File: src/rtl/pifo_max_evict.sv
// Pipelined max-rank selector: a binary compare tree over REG_WIDTH lanes, one tree
// level per pipeline stage, with a valid/ready handshake on both sides.
module pifo_max_evict #(
    parameter int REG_WIDTH  = 4,
    parameter int IDX_WIDTH  = 2,
    parameter int DATA_WIDTH = 8
) (
    input  logic                            axis_aclk,
    input  logic                            axis_resetn,
    input  logic [REG_WIDTH*DATA_WIDTH-1:0] data_in,
    input  logic [REG_WIDTH*IDX_WIDTH-1:0]  idx_in,
    input  logic [REG_WIDTH-1:0]            vld_in,
    input  logic                            in_valid,
    output logic                            in_ready,
    output logic [DATA_WIDTH-1:0]           max_out,
    output logic [IDX_WIDTH-1:0]            idx_out,
    output logic                            found_out,
    output logic                            out_valid,
    input  logic                            out_ready
);

    // Tree nodes are numbered heap-style: node n combines sources 2n and 2n+1, where
    // sources 0..REG_WIDTH-1 are the input lanes and source REG_WIDTH+n is node n.
    localparam int NODES = REG_WIDTH - 1;
    localparam int SRCS  = 2 * REG_WIDTH - 2;

    logic [DATA_WIDTH-1:0] node_data [NODES];
    logic [IDX_WIDTH-1:0]  node_idx  [NODES];
    logic [NODES-1:0]      node_vld;
    logic [IDX_WIDTH-1:0]  lvl_valid;

    logic [DATA_WIDTH-1:0] src_data [SRCS];
    logic [IDX_WIDTH-1:0]  src_idx  [SRCS];
    logic [SRCS-1:0]       src_vld;

    logic [DATA_WIDTH-1:0] nxt_data [NODES];
    logic [IDX_WIDTH-1:0]  nxt_idx  [NODES];
    logic [NODES-1:0]      nxt_vld;

    logic advance;

    assign out_valid = lvl_valid[IDX_WIDTH-1];
    assign advance   = !(out_valid && !out_ready);
    assign in_ready  = advance && axis_resetn;

    assign max_out   = node_data[NODES-1];
    assign idx_out   = node_idx[NODES-1];
    assign found_out = node_vld[NODES-1];

    always_comb begin
        for (int i = 0; i < REG_WIDTH; i++) begin
            src_data[i] = data_in[i*DATA_WIDTH +: DATA_WIDTH];
            src_idx[i]  = idx_in[i*IDX_WIDTH +: IDX_WIDTH];
            src_vld[i]  = vld_in[i];
        end
        for (int n = 0; n < NODES - 1; n++) begin
            src_data[REG_WIDTH+n] = node_data[n];
            src_idx[REG_WIDTH+n]  = node_idx[n];
            src_vld[REG_WIDTH+n]  = node_vld[n];
        end
    end

    // Odd child wins ties so the overall winner is the highest-numbered maximal lane.
    always_comb begin
        for (int n = 0; n < NODES; n++) begin
            nxt_data[n] = '0;
            nxt_idx[n]  = '0;
            nxt_vld[n]  = src_vld[2*n] | src_vld[2*n+1];
            if (src_vld[2*n+1] && (!src_vld[2*n] || (src_data[2*n+1] >= src_data[2*n]))) begin
                nxt_data[n] = src_data[2*n+1];
                nxt_idx[n]  = src_idx[2*n+1];
            end else if (src_vld[2*n]) begin
                nxt_data[n] = src_data[2*n];
                nxt_idx[n]  = src_idx[2*n];
            end
        end
    end

    always_ff @(posedge axis_aclk or negedge axis_resetn) begin
        if (!axis_resetn) begin
            lvl_valid <= '0;
            node_vld  <= '0;
            for (int n = 0; n < NODES; n++) begin
                node_data[n] <= '0;
                node_idx[n]  <= '0;
            end
        end else if (advance) begin
            lvl_valid[0] <= in_valid && in_ready;
            for (int k = 1; k < IDX_WIDTH; k++) begin
                lvl_valid[k] <= lvl_valid[k-1];
            end
            node_vld <= nxt_vld;
            for (int n = 0; n < NODES; n++) begin
                node_data[n] <= nxt_data[n];
                node_idx[n]  <= nxt_idx[n];
            end
        end
    end

endmodule

File: config.mk
export PLATFORM = asap7
export DESIGN_NAME = pifo_max_evict
export DESIGN_NICKNAME = d
export VERILOG_FILES = /design/src/rtl/pifo_max_evict.sv
export SDC_FILE = /design/constraint.sdc
export NUM_CORES = 1
export LEC_CHECK = 0
export BUFFER_PORTS_ARGS = -buffer_cell BUFx2_ASAP7_75t_R
export CAP_MARGIN = 20
export CORE_ASPECT_RATIO = 1.5
export CORE_MARGIN = 1.5
export CORE_UTILIZATION = 30
export CORNER = BC
export DETAILED_ROUTE_END_ITERATION = 6
export SYNTH_ARGS = -nofsm -noshare
export SYNTH_HDL_FRONTEND = slang
export SYNTH_SLANG_ARGS = --single-unit
File: constraint.sdc
# times in ps, capacitances in fF
create_clock -name axis_aclk -period 420 [get_ports axis_aclk]
set_clock_uncertainty 10 [all_clocks]
set_input_delay 21 -clock axis_aclk [delete_from_list [all_inputs] [get_ports axis_aclk]]
set_output_delay 21 -clock axis_aclk [all_outputs]
set_load 0.5 [all_outputs]
File: asap7_excerpts/config.mk
# Excerpt of asap7/config.mk
# A value set with ?= is a default, which the design's own settings replace.
export DONT_USE_CELLS          = *x1p*_ASAP7* *xp*_ASAP7*
export DONT_USE_CELLS          += SDF* ICG*
export IO_PLACER_H             ?= M4
export IO_PLACER_V             ?= M5
export MIN_ROUTING_LAYER       ?= M2
export MIN_CLK_ROUTING_LAYER   ?= M4
export MAX_ROUTING_LAYER       ?= M7
File: asap7_excerpts/tech.lef
# Excerpt of asap7/lef/asap7_tech_1x_201209.lef
LAYER M1
  TYPE ROUTING ;
  DIRECTION VERTICAL ;
  PITCH 0.036 ;
  WIDTH 0.018 ;
END M1
LAYER M2
  TYPE ROUTING ;
  DIRECTION HORIZONTAL ;
  WIDTH 0.018 ;
  PITCH 0.045 0.036 ;
END M2
LAYER M3
  TYPE ROUTING ;
  DIRECTION VERTICAL ;
  PITCH 0.036 ;
  WIDTH 0.018 ;
END M3
LAYER M4
  TYPE ROUTING ;
  DIRECTION HORIZONTAL ;
  PITCH 0.048 ;
  WIDTH 0.024 ;
END M4
LAYER M5
  TYPE ROUTING ;
  DIRECTION VERTICAL ;
  PITCH 0.048 ;
  WIDTH 0.024 ;
END M5
LAYER M6
  TYPE ROUTING ;
  DIRECTION HORIZONTAL ;
  PITCH 0.064 ;
  WIDTH 0.032 ;
END M6
LAYER M7
  TYPE ROUTING ;
  DIRECTION VERTICAL ;
  PITCH 0.064 ;
  WIDTH 0.032 ;
  TYPE ROUTING ;
  DIRECTION VERTICAL ;
END M7
# Excerpt of asap7/lef/asap7sc7p5t_28_R_1x_220121a.lef
SITE asap7sc7p5t
  CLASS CORE ;
  SIZE 0.054 BY 0.270 ;
END asap7sc7p5t
File: asap7_excerpts/setRC.tcl
# Excerpt of asap7/setRC.tcl
# Resistance in kohm and capacitance in fF, per um of wire. Final timing uses extracted values instead.
set_layer_rc -layer M2 -resistance 4.62311E-02 -capacitance 1.84542E-01
set_layer_rc -layer M3 -resistance 3.63251E-02 -capacitance 1.53955E-01
set_layer_rc -layer M4 -resistance 2.03083E-02 -capacitance 1.89434E-01
set_layer_rc -layer M5 -resistance 1.93005E-02 -capacitance 1.71593E-01
set_layer_rc -layer M6 -resistance 1.18619E-02 -capacitance 1.76146E-01
set_layer_rc -layer M7 -resistance 1.25311E-02 -capacitance 1.47030E-01
set_wire_rc -signal -resistance 3.23151E-02 -capacitance 1.73323E-01
set_wire_rc -clock -resistance 5.13971E-02 -capacitance 1.44549E-01
File: asap7_excerpts/cells.lib
/* An excerpt, not the whole library; the values are those that the flow read. It holds, for a
   selection of cell families, the type with the most total area after synthesis of the first run.
   Some cells of the worst setup path after layout of the first run are included. Some of that
   path's arcs have their delay table, with only the index points near the path's slews and loads.
   Of an arc's conditions, only those that set its delay on the path are kept. The other tables are
   samples, cut to their first index points. Units and nominal conditions, the same in each file,
   are given once. Other cells, attributes and tables are omitted. */
/* asap7/lib/NLDM/asap7sc7p5t_INVBUF_RVT_FF_nldm_220122.lib.gz */
library (asap7sc7p5t_INVBUF_RVT_FF_nldm_211120) {
  delay_model : table_lookup;
  capacitive_load_unit (1,ff);
  leakage_power_unit : "1pW";
  time_unit : "1ps";
  voltage_unit : "1V";
  input_threshold_pct_fall : 50;
  input_threshold_pct_rise : 50;
  nom_temperature : 0;
  nom_voltage : 0.77;
  output_threshold_pct_fall : 50;
  output_threshold_pct_rise : 50;
  slew_lower_threshold_pct_fall : 10;
  slew_lower_threshold_pct_rise : 10;
  slew_upper_threshold_pct_fall : 90;
  slew_upper_threshold_pct_rise : 90;
  operating_conditions (PVT_0P77V_0C) {
    process : 1;
    temperature : 0;
    voltage : 0.77;
  }
  cell (INVx1_ASAP7_75t_R) {
    area : 0.04374;
    leakage_power () {
      value : 32.6162;
    }
    pin (Y) {
      direction : output;
      function : "!A";
    }
    pin (A) {
      direction : input;
      capacitance : 0.683716;
      rise_capacitance : 0.683678;
      fall_capacitance : 0.683716;
    }
  }
}
/* asap7/lib/NLDM/asap7sc7p5t_OA_RVT_FF_nldm_211120.lib.gz */
library (asap7sc7p5t_OA_RVT_FF_nldm_211120) {
  lu_table_template (delay_template_7x7_x1) {
    variable_1 : input_net_transition;
    variable_2 : total_output_net_capacitance;
  }
  cell (OA211x2_ASAP7_75t_R) {
    area : 0.11664;
    pin (Y) {
      direction : output;
      function : "(A1 * B * C) + (A2 * B * C)";
      timing () {
        related_pin : "B";
        timing_sense : positive_unate;
        timing_type : combinational;
        when : "(A1 * A2 * C)";
        cell_fall (delay_template_7x7_x1) {
          index_1 ("5, 10");
          index_2 ("1.44, 2.88, 5.76");
          values ( \
            "25.5709, 28.4498, 33.0229", \
            "27.1545, 30.0301, 34.6137" \
          );
        }
      }
    }
    pin (A1) {
      direction : input;
      capacitance : 0.541166;
      rise_capacitance : 0.536639;
      fall_capacitance : 0.541166;
    }
    pin (A2) {
      direction : input;
      capacitance : 0.570419;
      rise_capacitance : 0.570067;
      fall_capacitance : 0.570419;
    }
    pin (B) {
      direction : input;
      capacitance : 0.437017;
      rise_capacitance : 0.437017;
      fall_capacitance : 0.430291;
    }
    pin (C) {
      direction : input;
      capacitance : 0.447261;
      rise_capacitance : 0.447261;
      fall_capacitance : 0.439142;
    }
  }
}
/* asap7/lib/NLDM/asap7sc7p5t_SIMPLE_RVT_FF_nldm_211120.lib.gz */
library (asap7sc7p5t_SIMPLE_RVT_FF_nldm_250407) {
  lu_table_template (delay_template_7x7) {
    variable_1 : input_net_transition;
    variable_2 : total_output_net_capacitance;
  }
  cell (AND2x4_ASAP7_75t_R) {
    area : 0.1458;
    pin (Y) {
      direction : output;
      function : "(A * B)";
      timing () {
        related_pin : "B";
        timing_sense : positive_unate;
        timing_type : combinational;
        cell_fall (delay_template_7x7) {
          index_1 ("40, 80, 160");
          index_2 ("2.88, 5.76, 11.52");
          values ( \
            "22.8465, 25.1844, 29.1194", \
            "29.4255, 31.9446, 36.0334", \
            "38.9114, 41.6978, 46.0951" \
          );
        }
      }
    }
    pin (A) {
      direction : input;
      capacitance : 1.12829;
      rise_capacitance : 1.12829;
      fall_capacitance : 1.10568;
    }
    pin (B) {
      direction : input;
      capacitance : 1.0873;
      rise_capacitance : 1.08537;
      fall_capacitance : 1.0873;
    }
  }
  cell (AND3x1_ASAP7_75t_R) {
    area : 0.08748;
    cell_leakage_power : 64.4823;
    leakage_power () {
      value : 64.4823;
    }
    pin (Y) {
      direction : output;
      function : "(A * B * C)";
    }
    pin (A) {
      direction : input;
      capacitance : 0.653322;
      rise_capacitance : 0.652422;
      fall_capacitance : 0.653322;
    }
    pin (B) {
      direction : input;
      capacitance : 0.612447;
      rise_capacitance : 0.612447;
      fall_capacitance : 0.601276;
    }
    pin (C) {
      direction : input;
      capacitance : 0.645417;
      rise_capacitance : 0.645417;
      fall_capacitance : 0.633478;
    }
  }
  cell (OR3x1_ASAP7_75t_R) {
    area : 0.08748;
    pin (Y) {
      direction : output;
      function : "(A) + (B) + (C)";
      timing () {
        related_pin : "C";
        timing_sense : positive_unate;
        timing_type : combinational;
        cell_fall (delay_template_7x7) {
          index_1 ("5, 10");
          index_2 ("0.72, 1.44, 2.88");
          values ( \
            "19.7481, 22.3152, 26.5745", \
            "20.6325, 23.1986, 27.4568" \
          );
        }
      }
    }
    pin (A) {
      direction : input;
      capacitance : 0.653695;
      rise_capacitance : 0.653695;
      fall_capacitance : 0.652467;
    }
    pin (B) {
      direction : input;
      capacitance : 0.613187;
      rise_capacitance : 0.60146;
      fall_capacitance : 0.613187;
    }
    pin (C) {
      direction : input;
      capacitance : 0.646268;
      rise_capacitance : 0.633163;
      fall_capacitance : 0.646268;
    }
  }
  cell (XNOR2x1_ASAP7_75t_R) {
    area : 0.17496;
    pin (Y) {
      direction : output;
      function : "(A * B) + (!A * !B)";
      timing () {
        related_pin : "B";
        timing_sense : positive_unate;
        timing_type : combinational;
        when : "A";
        cell_fall (delay_template_7x7) {
          index_1 ("20, 40");
          index_2 ("0.72, 1.44");
          values ( \
            "17.4439, 19.1772", \
            "21.6984, 23.4853" \
          );
        }
      }
    }
    pin (A) {
      direction : input;
      capacitance : 1.68122;
      rise_capacitance : 1.63658;
      fall_capacitance : 1.68122;
    }
    pin (B) {
      direction : input;
      capacitance : 1.69924;
      rise_capacitance : 1.68495;
      fall_capacitance : 1.69924;
    }
  }
}
/* asap7/lib/NLDM/asap7sc7p5t_SEQ_RVT_FF_nldm_220123.lib */
library (asap7sc7p5t_SEQ_RVT_FF_nldm_220123) {
  lu_table_template (delay_template_7x7) {
    variable_1 : input_net_transition;
    variable_2 : total_output_net_capacitance;
  }
  power_lut_template (passive_power_template_7x1) {
    variable_1 : input_transition_time;
  }
  cell (DFFASRHQNx1_ASAP7_75t_R) {
    area : 0.37908;
    leakage_power () {
      value : 190.671;
    }
    pin (QN) {
      direction : output;
      function : "IQN";
      timing () {
        related_pin : "CLK";
        timing_sense : non_unate;
        timing_type : rising_edge;
        cell_fall (delay_template_7x7) {
          index_1 ("10, 20, 40");
          index_2 ("2.88, 5.76");
          values ( \
            "48.2945, 57.9249", \
            "51.0991, 60.73", \
            "55.2367, 64.8754" \
          );
        }
      }
    }
    pin (CLK) {
      direction : input;
      capacitance : 0.503152;
      rise_capacitance : 0.503152;
      fall_capacitance : 0.502958;
      internal_power () {
        when : "(!D * !RESETN * !SETN * !QN)";
        rise_power (passive_power_template_7x1) {
          index_1 ("5, 10, 20");
          values ( \
            "0.3345, 0.32966, 0.324972" \
          );
        }
      }
    }
    pin (D) {
      direction : input;
      capacitance : 0.623429;
      rise_capacitance : 0.623429;
      fall_capacitance : 0.620511;
    }
    pin (RESETN) {
      direction : input;
      capacitance : 0.802909;
      rise_capacitance : 0.802909;
      fall_capacitance : 0.800303;
    }
    pin (SETN) {
      direction : input;
      capacitance : 1.16446;
      rise_capacitance : 1.16211;
      fall_capacitance : 1.16446;
    }
    ff (IQN,IQNN) {
      clear : "!SETN";
      clocked_on : "CLK";
      next_state : "!D";
      preset : "!RESETN";
    }
  }
}
== Cells and area after synthesis of the first run, for the excerpt's cell types ==
{| class="wikitable"
|+ Cells by type
! cell type !! number !! area of all instances (µm²)
|-
| DFFASRHQNx1 || 35 || 13.268
|-
| INVx1 || 48 || 2.100
|-
| AND3x1 || 21 || 1.837
|-
| OR3x1 || 10 || 0.875
|-
| OA211x2 || 7 || 0.816
|-
| XNOR2x1 || 4 || 0.700
|-
| AND2x4 || 1 || 0.146
|-
| types not in the excerpt (27) || 133 || 14.551
|-
| total || 259 || 34.292
|}

== Cell delays on the worst setup path of the routed design of the first run ==
Extracted parasitics: loads include the wires, and delays are computed at the effective capacitance, not at the whole load.

* Path type: reg2reg
* Launch clock arrival: 41.6 ps

{| class="wikitable"
|+ Arc by arc
! cell type !! pins !! edge in and out !! input wire delay (ps) !! input transition (ps) !! fanout !! output load (fF) !! arc delay (ps)
|-
| DFFASRHQNx1 || CLK->QN || rise->fall || 0.0 || 17.6 || 4 || 4.46 || 55.6
|-
| XNOR2x1 || B->Y || fall->fall || 0.3 || 36.3 || 1 || 0.62 || 20.7
|-
| AND2x2 || B->Y || fall->fall || 0.0 || 11.6 || 2 || 1.32 || 15.9
|-
| OA211x2 || B->Y || fall->fall || 0.1 || 7.0 || 1 || 0.77 || 24.8
|-
| OR3x1 || C->Y || fall->fall || 0.1 || 9.4 || 1 || 0.64 || 20.2
|-
| AO32x1 || B1->Y || fall->fall || 0.1 || 9.4 || 12 || 13.65 || 52.9
|-
| AND2x4 || B->Y || fall->fall || 1.6 || 75.4 || 6 || 3.89 || 29.5
|-
| AO221x2 || B1->Y || fall->fall || 0.2 || 11.2 || 1 || 0.67 || 23.6
|}

* Arrival: 287.2 ps
* Data required time: 447.8 ps
* Path slack: 160.6 ps

==> results of run 1 <==
==> layout make-up <==
cell class	instances	area (µm²)	area share (%)
timing repair buffer	116	8.456	18.33
clock inverter	3	0.2916	0.6319
tie	35	1.531	3.318
tap	96	2.799	6.066
inverter	48	2.100	4.550
clock buffer	5	0.5103	1.106
multi-input combinational	153	17.19	37.25
sequential	35	13.27	28.75
==> how the worst max path moves through the flow <==
stage                 endpoint  slack, ps  cells past startpoint          start
finish              max_out[2]        161                      7  node_data[23]
global placement    max_out[7]        165                      7  node_data[23]
floorplan           max_out[1]        189                      8  node_data[23]
detailed placement  max_out[4]        163                      7  node_data[23]
global route        max_out[2]        155                      7  node_data[23]
CTS                 max_out[2]        161                      7  node_data[23]
==> Yosys cell counts (all sizes together) <==
| library cell | count | area, µm² |
|---|---|---|
| AND2 | 7 | 0.6707 |
| AND3 | 21 | 1.837 |
| AND4 | 6 | 0.6124 |
| AO21 | 15 | 1.312 |
| AO22 | 4 | 0.5249 |
| AO221 | 14 | 2.114 |
| AO32 | 11 | 1.283 |
| AOI21 | 1 | 0.1166 |
| AOI211 | 1 | 0.1750 |
| AOI22 | 1 | 0.1458 |
| AOI221 | 2 | 0.4082 |
| BUF | 22 | 1.691 |
| DFFASRHQN | 35 | 13.27 |
| INV | 48 | 2.100 |
| MAJ | 4 | 0.5249 |
| NAND2 | 8 | 0.7582 |
| NOR2 | 11 | 0.9623 |
| NOR3 | 1 | 0.1604 |
| OA21 | 4 | 0.4082 |
| OA211 | 7 | 0.8165 |
| OA22 | 4 | 0.5832 |
| OAI21 | 4 | 0.4666 |
| OAI22 | 3 | 0.4374 |
| OR2 | 1 | 0.08748 |
| OR3 | 14 | 1.283 |
| TIEHI | 1 | 0.04374 |
| XNOR2 | 9 | 1.502 |
==> flip-flops by register name (all words and copies together), names as in the netlist <==
name	flops
node_vld	3
idx_out	2
lvl_valid	2
node_idx	4
node_data	16
max_out	8
==> worst max-delay path, cell delays in order, from the launching register on <==
cell	delay, ps
DFFASRHQNx1	56
XNOR2x1	21
AND2x2	16
OA211x2	25
OR3x1	20
AO32x1	53
AND2x4	29
AO221x2	24
==> repair_timing <==
| item | CTS | global route |
|---|---|---|
| hold buffers | 55 | 1 |
| endpoints found under the hold margin | 58 | 1 |
| setup buffers | 0 | 0 |
==> cells by family (layout without fill, tap and decap cells) <==
kind of cell               Yosys count  after routing  synth area share [%]
AOI/OAI and AO/OA                   71             71                 25.64
buffers and inverters               70            172                 11.05
and+or+nand+nor                     69             69                 18.58
DFF                                 35             35                 38.69
xor gates and xnor gates             9              9                 4.379
adders and majority gates            4              4                 1.531
other                                1             35                0.1276
==> per-layer routing <==
layer | wire, µm | up-vias
M7 | 0 | -
M6 | 0 | 0
M5 | 62 | 0
M4 | 43 | 42
M3 | 407 | 122
M2 | 244 | 1511
M1 | - | 1131
==> through the flow <==
stage / utilization (%) / power, W
5_1_grt: 40.96 / 0.0004150
6_report: 40.96 / 0.0003993
3_5_place_dp: 36.62 / 0.0003025
3_3_place_gp: 36.62 / 0.0003012
4_1_cts: 40.89 / 0.0004014
2_1_floorplan: - / 0.0002755
==> cell usage in the layout (no fill, tap or decap), types with 5 or more instances in the layout <==
cell,n
BUFx2,116
INVx1,48
DFFASRHQNx1,35
TIEHIx1,35
AND3x1,21
AO21x1,15
NOR2x1,11
AO32x1,11
OR3x1,10
AO221x1,9
NAND2x1,7
OA211x2,7
AND2x2,6
AND4x1,6
XNOR2x2,5
AO221x2,5
BUFx4,5
==> report_power, final <==
group | switching [W] | internal [W] | leakage [nW]
registers | 0.0000180 | 0.000131 | 3.94
clock network | 0.0000493 | 0.0000339 | 0.609
logic | 0.0000763 | 0.0000908 | 17.4
total | 0.000144 | 0.000256 | 21.9
==> metrics, run 1 <==
hold path endpoint node_data[9]; vias in the first global route about 2,800; crit path time final 259.4 ps; HP Start data_in[17]; yosys warns 1; Post-Syn Area 34.29 µm²; Reg2Reg Depth 7; antenna cell count 0; gpl congestion 0.5373; Placed Cells 427; Yosys cell types 34; FF+latch count, synth 35; # DRC 0; Area growth syn-to-layout 34.57%; Setup Crit Path Kind reg2reg; R2R setup slack 161 ps; syn_area_per_cell 0.1324 µm²; Seq/Total Area, Yosys 38.69%; CTS tree done; crit path DAT 287 ps; Initial Utilization 30.43%; largest net degree at the start of global routing 38; Final Cell Area 46.15 µm²; Post-Route WL ~760 µm; total of max-cap violations 0; GR Util M2 8.613%; placed inst area 41.26 µm²; crit path capture type flip-flop; RSZ-0062 raised after global routing false; drt initial violations 49; RR Startpoint node_data[23]; worst relative slew slack a little under half; gr ovfl total 0; Achievable Freq 3855 MHz; Fill cells 593; wire per inst 1.542 µm; nets 442; Core Region 112.7 µm²; period utilization 61.77%; Via density 5.715; layout cell share with drive strength beyond 1 between 40% and 50%; Max Fanout on Critical Path 12; Worst Hold Class in2reg; Reg clk slew, reported paths 18 ps; Reg2Reg Capture Point max_out[2]; DRT Pass-1 Iters 2; H-tree Lvls 2; Die X 11.73 µm; Total Routing Usage GR 4.981%; final cell count without fillers 491; Die H 16.09 µm; Root Driver BUFx4; CP required 448 ps; final hold slack 2.022 ps; I/O Buffers 60; pre-CTS WS approximately 160 ps; crit start category flip-flop; final critical-path setup slack 160.6 ps; M4 Usage GRT 1.193%; first-pass GRT wire length 1239 µm; Setup Viol. Count Final 0; CTS resizes 0; Static Leak 21.91 nW; Mapped Cells about 260; buffer depth of the longest clock path 2; Setup TNS Final 0 ps; dpl hpwl slightly above 600 µm; Slew Limit Fails 0; Most Crowded Layer GR M3; Via Count 2,806; outcome complete, no violations; Worst-Margin Slew between 150 and 200 ps; IO Pins slightly above 60; CTS Buf Count 5; row count between 40 and 50; CTS sink count 35; Routed Antenna Nets 0; final hold vios 0; Hold Path Depth 3; die area 188.8 µm²; maximum vdd drop ~2.3 mV; clock latency on the worst-skew pair roughly 42 ps; routing usage on M3 between 10% and 20%; PD cells 8652 nW/µm²
Note: power is estimated with default switching activity, not from simulation.
==> run 2, diff against run 1 <==
- clock period: 420 -> 210 ps (I/O delays scaled with it)
==> metrics, run 2 (same netlist as run 1, synthesis figures left out) <==
max incr delay on CP 49 ps (was 56 ps); dpl hpwl 670.5 µm (was 612.9 µm); total of max-cap violations 0 (unchanged); gpl congestion 0.5326 (was 0.5373); Initial Utilization 30.43% (unchanged); row count 48 (unchanged); drt initial violations 59 (was 49); Most flops, register node_data (unchanged); commonest non-fill, non-tap cell in the layout BUFx2 (unchanged); CTS tree done (unchanged); Die H 16.09 µm (unchanged); antenna cell count 0 (unchanged); Largest register FFs 16 (unchanged); HP Start data_in[2] (was data_in[17]); worst relative slew slack 75.25% (was 45.23%); clock latency on the worst-skew pair 41 ps (was 42 ps); gr ovfl total 0 (unchanged); Routed Antenna Nets 0 (unchanged); Max Fanout on Critical Path 6 (was 12); R2R setup slack -17 ps (was 161 ps); Reg2Reg Capture Point max_out[3] (was max_out[2]); H-tree Lvls 2 (unchanged); Post-Route Utilization 45.19% (was 40.96%); crit path time final 226.8 ps (was 259.4 ps); Setup TNS Final -146.3 ps (was 0 ps); wire per inst 1.523 µm (was 1.542 µm); Reg clk slew, reported paths 16 ps (was 18 ps); IO Pins 61 (unchanged); Worst Hold Class in2reg (unchanged); final critical-path setup slack -16.83 ps (was 160.6 ps); Critical Path Slowest Stage Cell DFFASRHQNx1 (unchanged); # DRC 0 (unchanged); die area 188.8 µm² (unchanged); RSZ-0062 raised after global routing true (was false); Total Routing Usage GR 5.466% (was 4.981%); most frequent cells in the layout BUFx2 (147), INVx1 (48), DFFASRHQNx1 (35), TIEHIx1 (35), BUFx3 (22) (was BUFx2 (116), INVx1 (48), DFFASRHQNx1 (35), TIEHIx1 (35), AND3x1 (21)); Achievable Freq 4409 MHz (was 3855 MHz); crit start category flip-flop (unchanged); Reg2Reg Depth 8 (was 7); crit path DAT 245 ps (was 287 ps); largest net degree at the start of global routing 38 (unchanged); Via Count 3,040 (was 2,806); Final Cell Area 50.91 µm² (was 46.15 µm²); final hold vios 0 (unchanged); crit path capture type flip-flop (unchanged); first-pass GRT wire length 1346 µm (was 1239 µm); pre-CTS WS -16.73 ps (was 163.4 ps); maximum vdd drop 4.315 mV (was 2.306 mV); CTS sink count 35 (unchanged); Static Leak 25.59 nW (was 21.91 nW); outcome finished with violations (was complete, no violations); RR Startpoint node_data[15] (was node_data[23]); Setup Viol. Count Final 10 (was 0); Slew Limit Fails 0 (unchanged); Die X 11.73 µm (unchanged); Setup Crit Path Kind reg2reg (unchanged); Area growth syn-to-layout 48.47% (was 34.57%); Core Region 112.7 µm² (unchanged); Post-Route WL 833 µm (was 757 µm); hold path endpoint node_data[18] (was node_data[9]); CTS Buf Count 5 (unchanged); period utilization 108.0% (was 61.77%); layout cell share with drive strength beyond 1 49.22% (was 42.03%); Hold Path Depth 4 (was 3); overall power 0.0008814 W (was 0.0003993 W); nets 498 (was 442); failing checks setup timing; placed inst area 43.45 µm² (was 41.26 µm²); CP required 228 ps (was 448 ps); Fill cells 621 (was 593); DRT Pass-1 Iters 4 (was 2); worst-path cell chain XNOR2x1 -> AND2x2 -> OA211x2 -> OR3x1 -> AO32x1 -> BUFx3 -> NOR2x1 -> AO221x2 (was XNOR2x1 -> AND2x2 -> OA211x2 -> OR3x1 -> AO32x1 -> AND2x4 -> AO221x2); Worst-Margin Slew 79.20 ps (was 175.3 ps); Root Driver BUFx4 (unchanged); buffer depth of the longest clock path 2 (unchanged); PD cells 17,310 nW/µm² (was 8652 nW/µm²); vias in the first global route 2,994 (was 2,838); I/O Buffers 60 (unchanged); Via density 5.558 (was 5.715)
run 2: cell types whose count changed in the layout (fill, tap and decap cells not counted), sizes merged:
cell,change
BUF,+58
INV,-2
run 2: metal layers:
metal  wire [µm]  global-route usage, %  vias to the layer above
M7             0                      0                        -
M6             0                      0                        0
M5            61                  2.893                        0
M4            51                  1.363                       48
M3           471                  13.00                      132
M2           248                  8.923                     1618
M1             -                      -                     1242
run 2: worst max-delay path by stage:
stage | startpoint | endpoint | slack (ps)
floorplan | node_data[23] | max_out[1] | -20
global placement | node_data[22] | max_out[7] | -14
detailed placement | node_data[22] | max_out[3] | -17
CTS | node_data[15] | max_out[3] | -16
global route | node_data[22] | max_out[5] | -21
finish | node_data[15] | max_out[3] | -17
run 2: area by class of cell:
| class | count | area, µm² | area share [%] |
|---|---|---|---|
| multi-input cells | 153 | 17.19 | 33.76 |
| well taps | 96 | 2.799 | 5.498 |
| inverters | 48 | 2.100 | 4.124 |
| clock inverters | 1 | 0.08748 | 0.1718 |
| repair buffers | 172 | 13.08 | 25.69 |
| flip-flops and latches | 35 | 13.27 | 26.06 |
| clock buffers | 7 | 0.8602 | 1.690 |
| tie cells | 35 | 1.531 | 3.007 |
run 2: critical path: cells and delay by family, from the launching register on:
kind / cells / cell delay [ps]
buffers and inverters: 1 / 23
and+or+nand+nor: 3 / 45
AOI/OAI and AO/OA: 3 / 67
xor gates and xnor gates: 1 / 19
DFF: 1 / 49
run 2: what timing repair did:
item | 4_1_cts | 5_1_grt
endpoints found under the hold margin | 60 | 0
gates cloned | 1 | 0
hold buffers | 87 | 0
pin swaps | 2 | 1
gates resized for setup | 1 | 0
setup buffers | 1 | 0
setup endpoints to repair | 10 | 10
run 2: power breakdown:
group / switching (W) / total (W) / internal (W)
Sequential: 0.0000284 / 0.000291 / 0.000262
Combinational: 0.000175 / 0.000403 / 0.000228
Clock: 0.0000853 / 0.000188 / 0.000102
run 2: metrics by stage:
stage | std cells | hold slack [ps]
2_1_floorplan | 293 | -16.40
3_3_place_gp | 450 | 15.96
3_5_place_dp | 450 | 16.14
4_1_cts | 547 | 0.2909
5_1_grt | 547 | 0.4292
6_report | 547 | 1.175
==> run 3, diff against run 2 <==
- PLACE_DENSITY: unset -> 0.52
==> metrics, run 3 (same netlist as run 1, synthesis figures left out) <==
Die X 11.73 µm (unchanged); CTS tree done (unchanged); final hold vios 0 (unchanged); layout cell share with drive strength beyond 1 49.78% (was 49.22%); vias in the first global route 3,080 (was 2,994); Reg clk slew, reported paths 16 ps (about the same); Most flops, register node_data (unchanged); period utilization 108.1% (was 108.0%); worst relative slew slack 75.18% (was 75.25%); worst-path cell chain XNOR2x1 -> AND2x2 -> OA211x2 -> OR3x1 -> AO32x1 -> BUFx3 -> OA22x2 -> OAI21x1 (was XNOR2x1 -> AND2x2 -> OA211x2 -> OR3x1 -> AO32x1 -> BUFx3 -> NOR2x1 -> AO221x2); Worst-Margin Slew 79.44 ps (was 79.20 ps); crit path DAT 244 ps (was 245 ps); Area growth syn-to-layout 49.87% (was 48.47%); most frequent cells in the layout BUFx2 (148), INVx1 (48), DFFASRHQNx1 (35), TIEHIx1 (35), BUFx3 (26) (was BUFx2 (147), INVx1 (48), DFFASRHQNx1 (35), TIEHIx1 (35), BUFx3 (22)); Total Routing Usage GR 5.571% (was 5.466%); Achievable Freq 4404 MHz (was 4409 MHz); gpl congestion 0.5541 (was 0.5326); DRT Pass-1 Iters 4 (unchanged); # DRC 0 (unchanged); first-pass GRT wire length 1374 µm (was 1346 µm); P_sw 0.0002875 W (was 0.0002890 W); PD cells 17,390 nW/µm² (was 17,310 nW/µm²); row count 48 (unchanged); outcome finished with violations (unchanged); Routed Antenna Nets 0 (unchanged); final cell count without fillers 552 (was 547); Post-Route Utilization 45.61% (was 45.19%); Max Fanout on Critical Path 5 (was 6); Root Driver BUFx4 (unchanged); commonest non-fill, non-tap cell in the layout BUFx2 (unchanged); crit path time final 227.1 ps (was 226.8 ps); IO Pins 61 (unchanged); clock latency on the worst-skew pair 41 ps (about the same); CTS sink count 35 (unchanged); maximum vdd drop 3.383 mV (was 4.315 mV); failing checks setup timing (unchanged); Slew Limit Fails 0 (unchanged); Initial Utilization 30.43% (unchanged); Int Pwr 0.0006062 W (was 0.0005924 W); antenna cell count 0 (unchanged); drt initial violations 82 (was 59); nets 503 (was 498); Placed Cells 454 (was 450); total of max-cap violations 0 (unchanged); final critical-path setup slack -17.05 ps (was -16.83 ps); crit start category flip-flop (unchanged); crit path capture type flip-flop (unchanged); CTS Buf Count 5 (unchanged); H-tree Lvls 2 (unchanged); Via Count 3,087 (was 3,040); largest net degree at the start of global routing 37 (was 38); register share of total power 32.4% (was 33.0%); CP required 227 ps (was 228 ps); Core Region 112.7 µm² (unchanged); buffer depth of the longest clock path 2 (unchanged); RSZ-0062 raised after global routing true (unchanged); Setup Viol. Count Final 10 (unchanged); gr ovfl total 0 (unchanged); Worst Hold Class in2reg (unchanged); Setup TNS Final -162.8 ps (was -146.3 ps); Via density 5.592 (was 5.558); combinational power share 46.6% (was 45.7%); Critical Path Slowest Stage Cell DFFASRHQNx1 (unchanged); dpl hpwl 675.4 µm (was 670.5 µm); max incr delay on CP 48 ps (was 49 ps); Static Leak 26.00 nW (was 25.59 nW); Die H 16.09 µm (unchanged); die area 188.8 µm² (unchanged); Post-Route WL 844 µm (was 833 µm); I/O Buffers 60 (unchanged); clock group share of total power 20.9% (was 21.3%); Largest register FFs 16 (unchanged); Setup Crit Path Kind reg2reg (unchanged); wire per inst 1.529 µm (was 1.523 µm); sw frac 32.17% (was 32.79%)
==> run 3: what timing repair did <==
| item | in CTS | in global routing |
|---|---|---|
| setup endpoints to repair | 10 | 10 |
| pin swaps | 6 | 2 |
| resized for setup | 0 | 0 |
| hold buffers | 86 | 1 |
| setup buffers | 3 | 0 |
| endpoints found under the hold margin | 60 | 1 |
==> run 3: worst paths after layout <==
path / startpoint / end / slack (ps) / depth (start not counted)
min in group asynchronous: axis_resetn / max_out[6] / 8 / 4
hold / removal: vld_in[1] / node_vld[0] / 2 / 4
max in group asynchronous: axis_resetn / max_out[1] / 162 / 4
hold reg to reg: lvl_valid[0] / lvl_valid[1] / 28 / 1
setup reg to reg: node_data[15] / idx_out[0] / -17 / 8
setup / recovery: node_data[15] / idx_out[0] / -17 / 8
==> run 3: routing by layer <==
metal  track usage [%]  up-vias  wire length, µm
M1                   -     1254                -
M2               9.525     1667              273
M3               12.93      118              465
M4               1.300       48               42
M5               2.978        0               63
M6                   0        0                0
M7                   0        -                0
==> run 3: critical path: cells and delay by family (launching register included) <==
family          cells  cell delay [ps]
compound gates      4               79
xor+xnor            1               18
buf+inv             1               20
flops               1               48
simple gates        2               36
==> run 3: cell type report <==
| class | count | area, µm² |
|---|---|---|
| Clock buffer | 8 | 0.9331 |
| Multi-Input combinational cell | 153 | 17.19 |
| Sequential cell | 35 | 13.27 |
| Tie cell | 35 | 1.531 |
| Tap cell | 96 | 2.799 |
| Inverter | 48 | 2.100 |
| Fill cell | 629 | 61.28 |
| Timing Repair Buffer | 177 | 13.57 |
==> run 3: power by group through the flow <==
stage	sequential, W	clock, W	combinational, W
2_1_floorplan	0.000296	0	0.000255
3_3_place_gp	0.000296	0	0.000355
3_5_place_dp	0.000296	0	0.000357
4_1_cts	0.000290	0.000191	0.000419
5_1_grt	0.000292	0.000198	0.000439
6_report	0.000290	0.000187	0.000417
==> run 3: metrics by stage <==
stage                     hold WS [ps]  power (W)  setup WS [ps]  instance area [µm²]
after floorplan                 -16.40  0.0005509         -20.27                35.78
after global placement           15.90  0.0006502         -18.78                43.80
after detailed placement         15.82  0.0006527         -19.78                43.80
after CTS                      0.04648  0.0008998         -16.39                51.32
after global routing            0.4877  0.0009292         -21.70                51.39
final                            1.584  0.0008938         -17.05                51.39
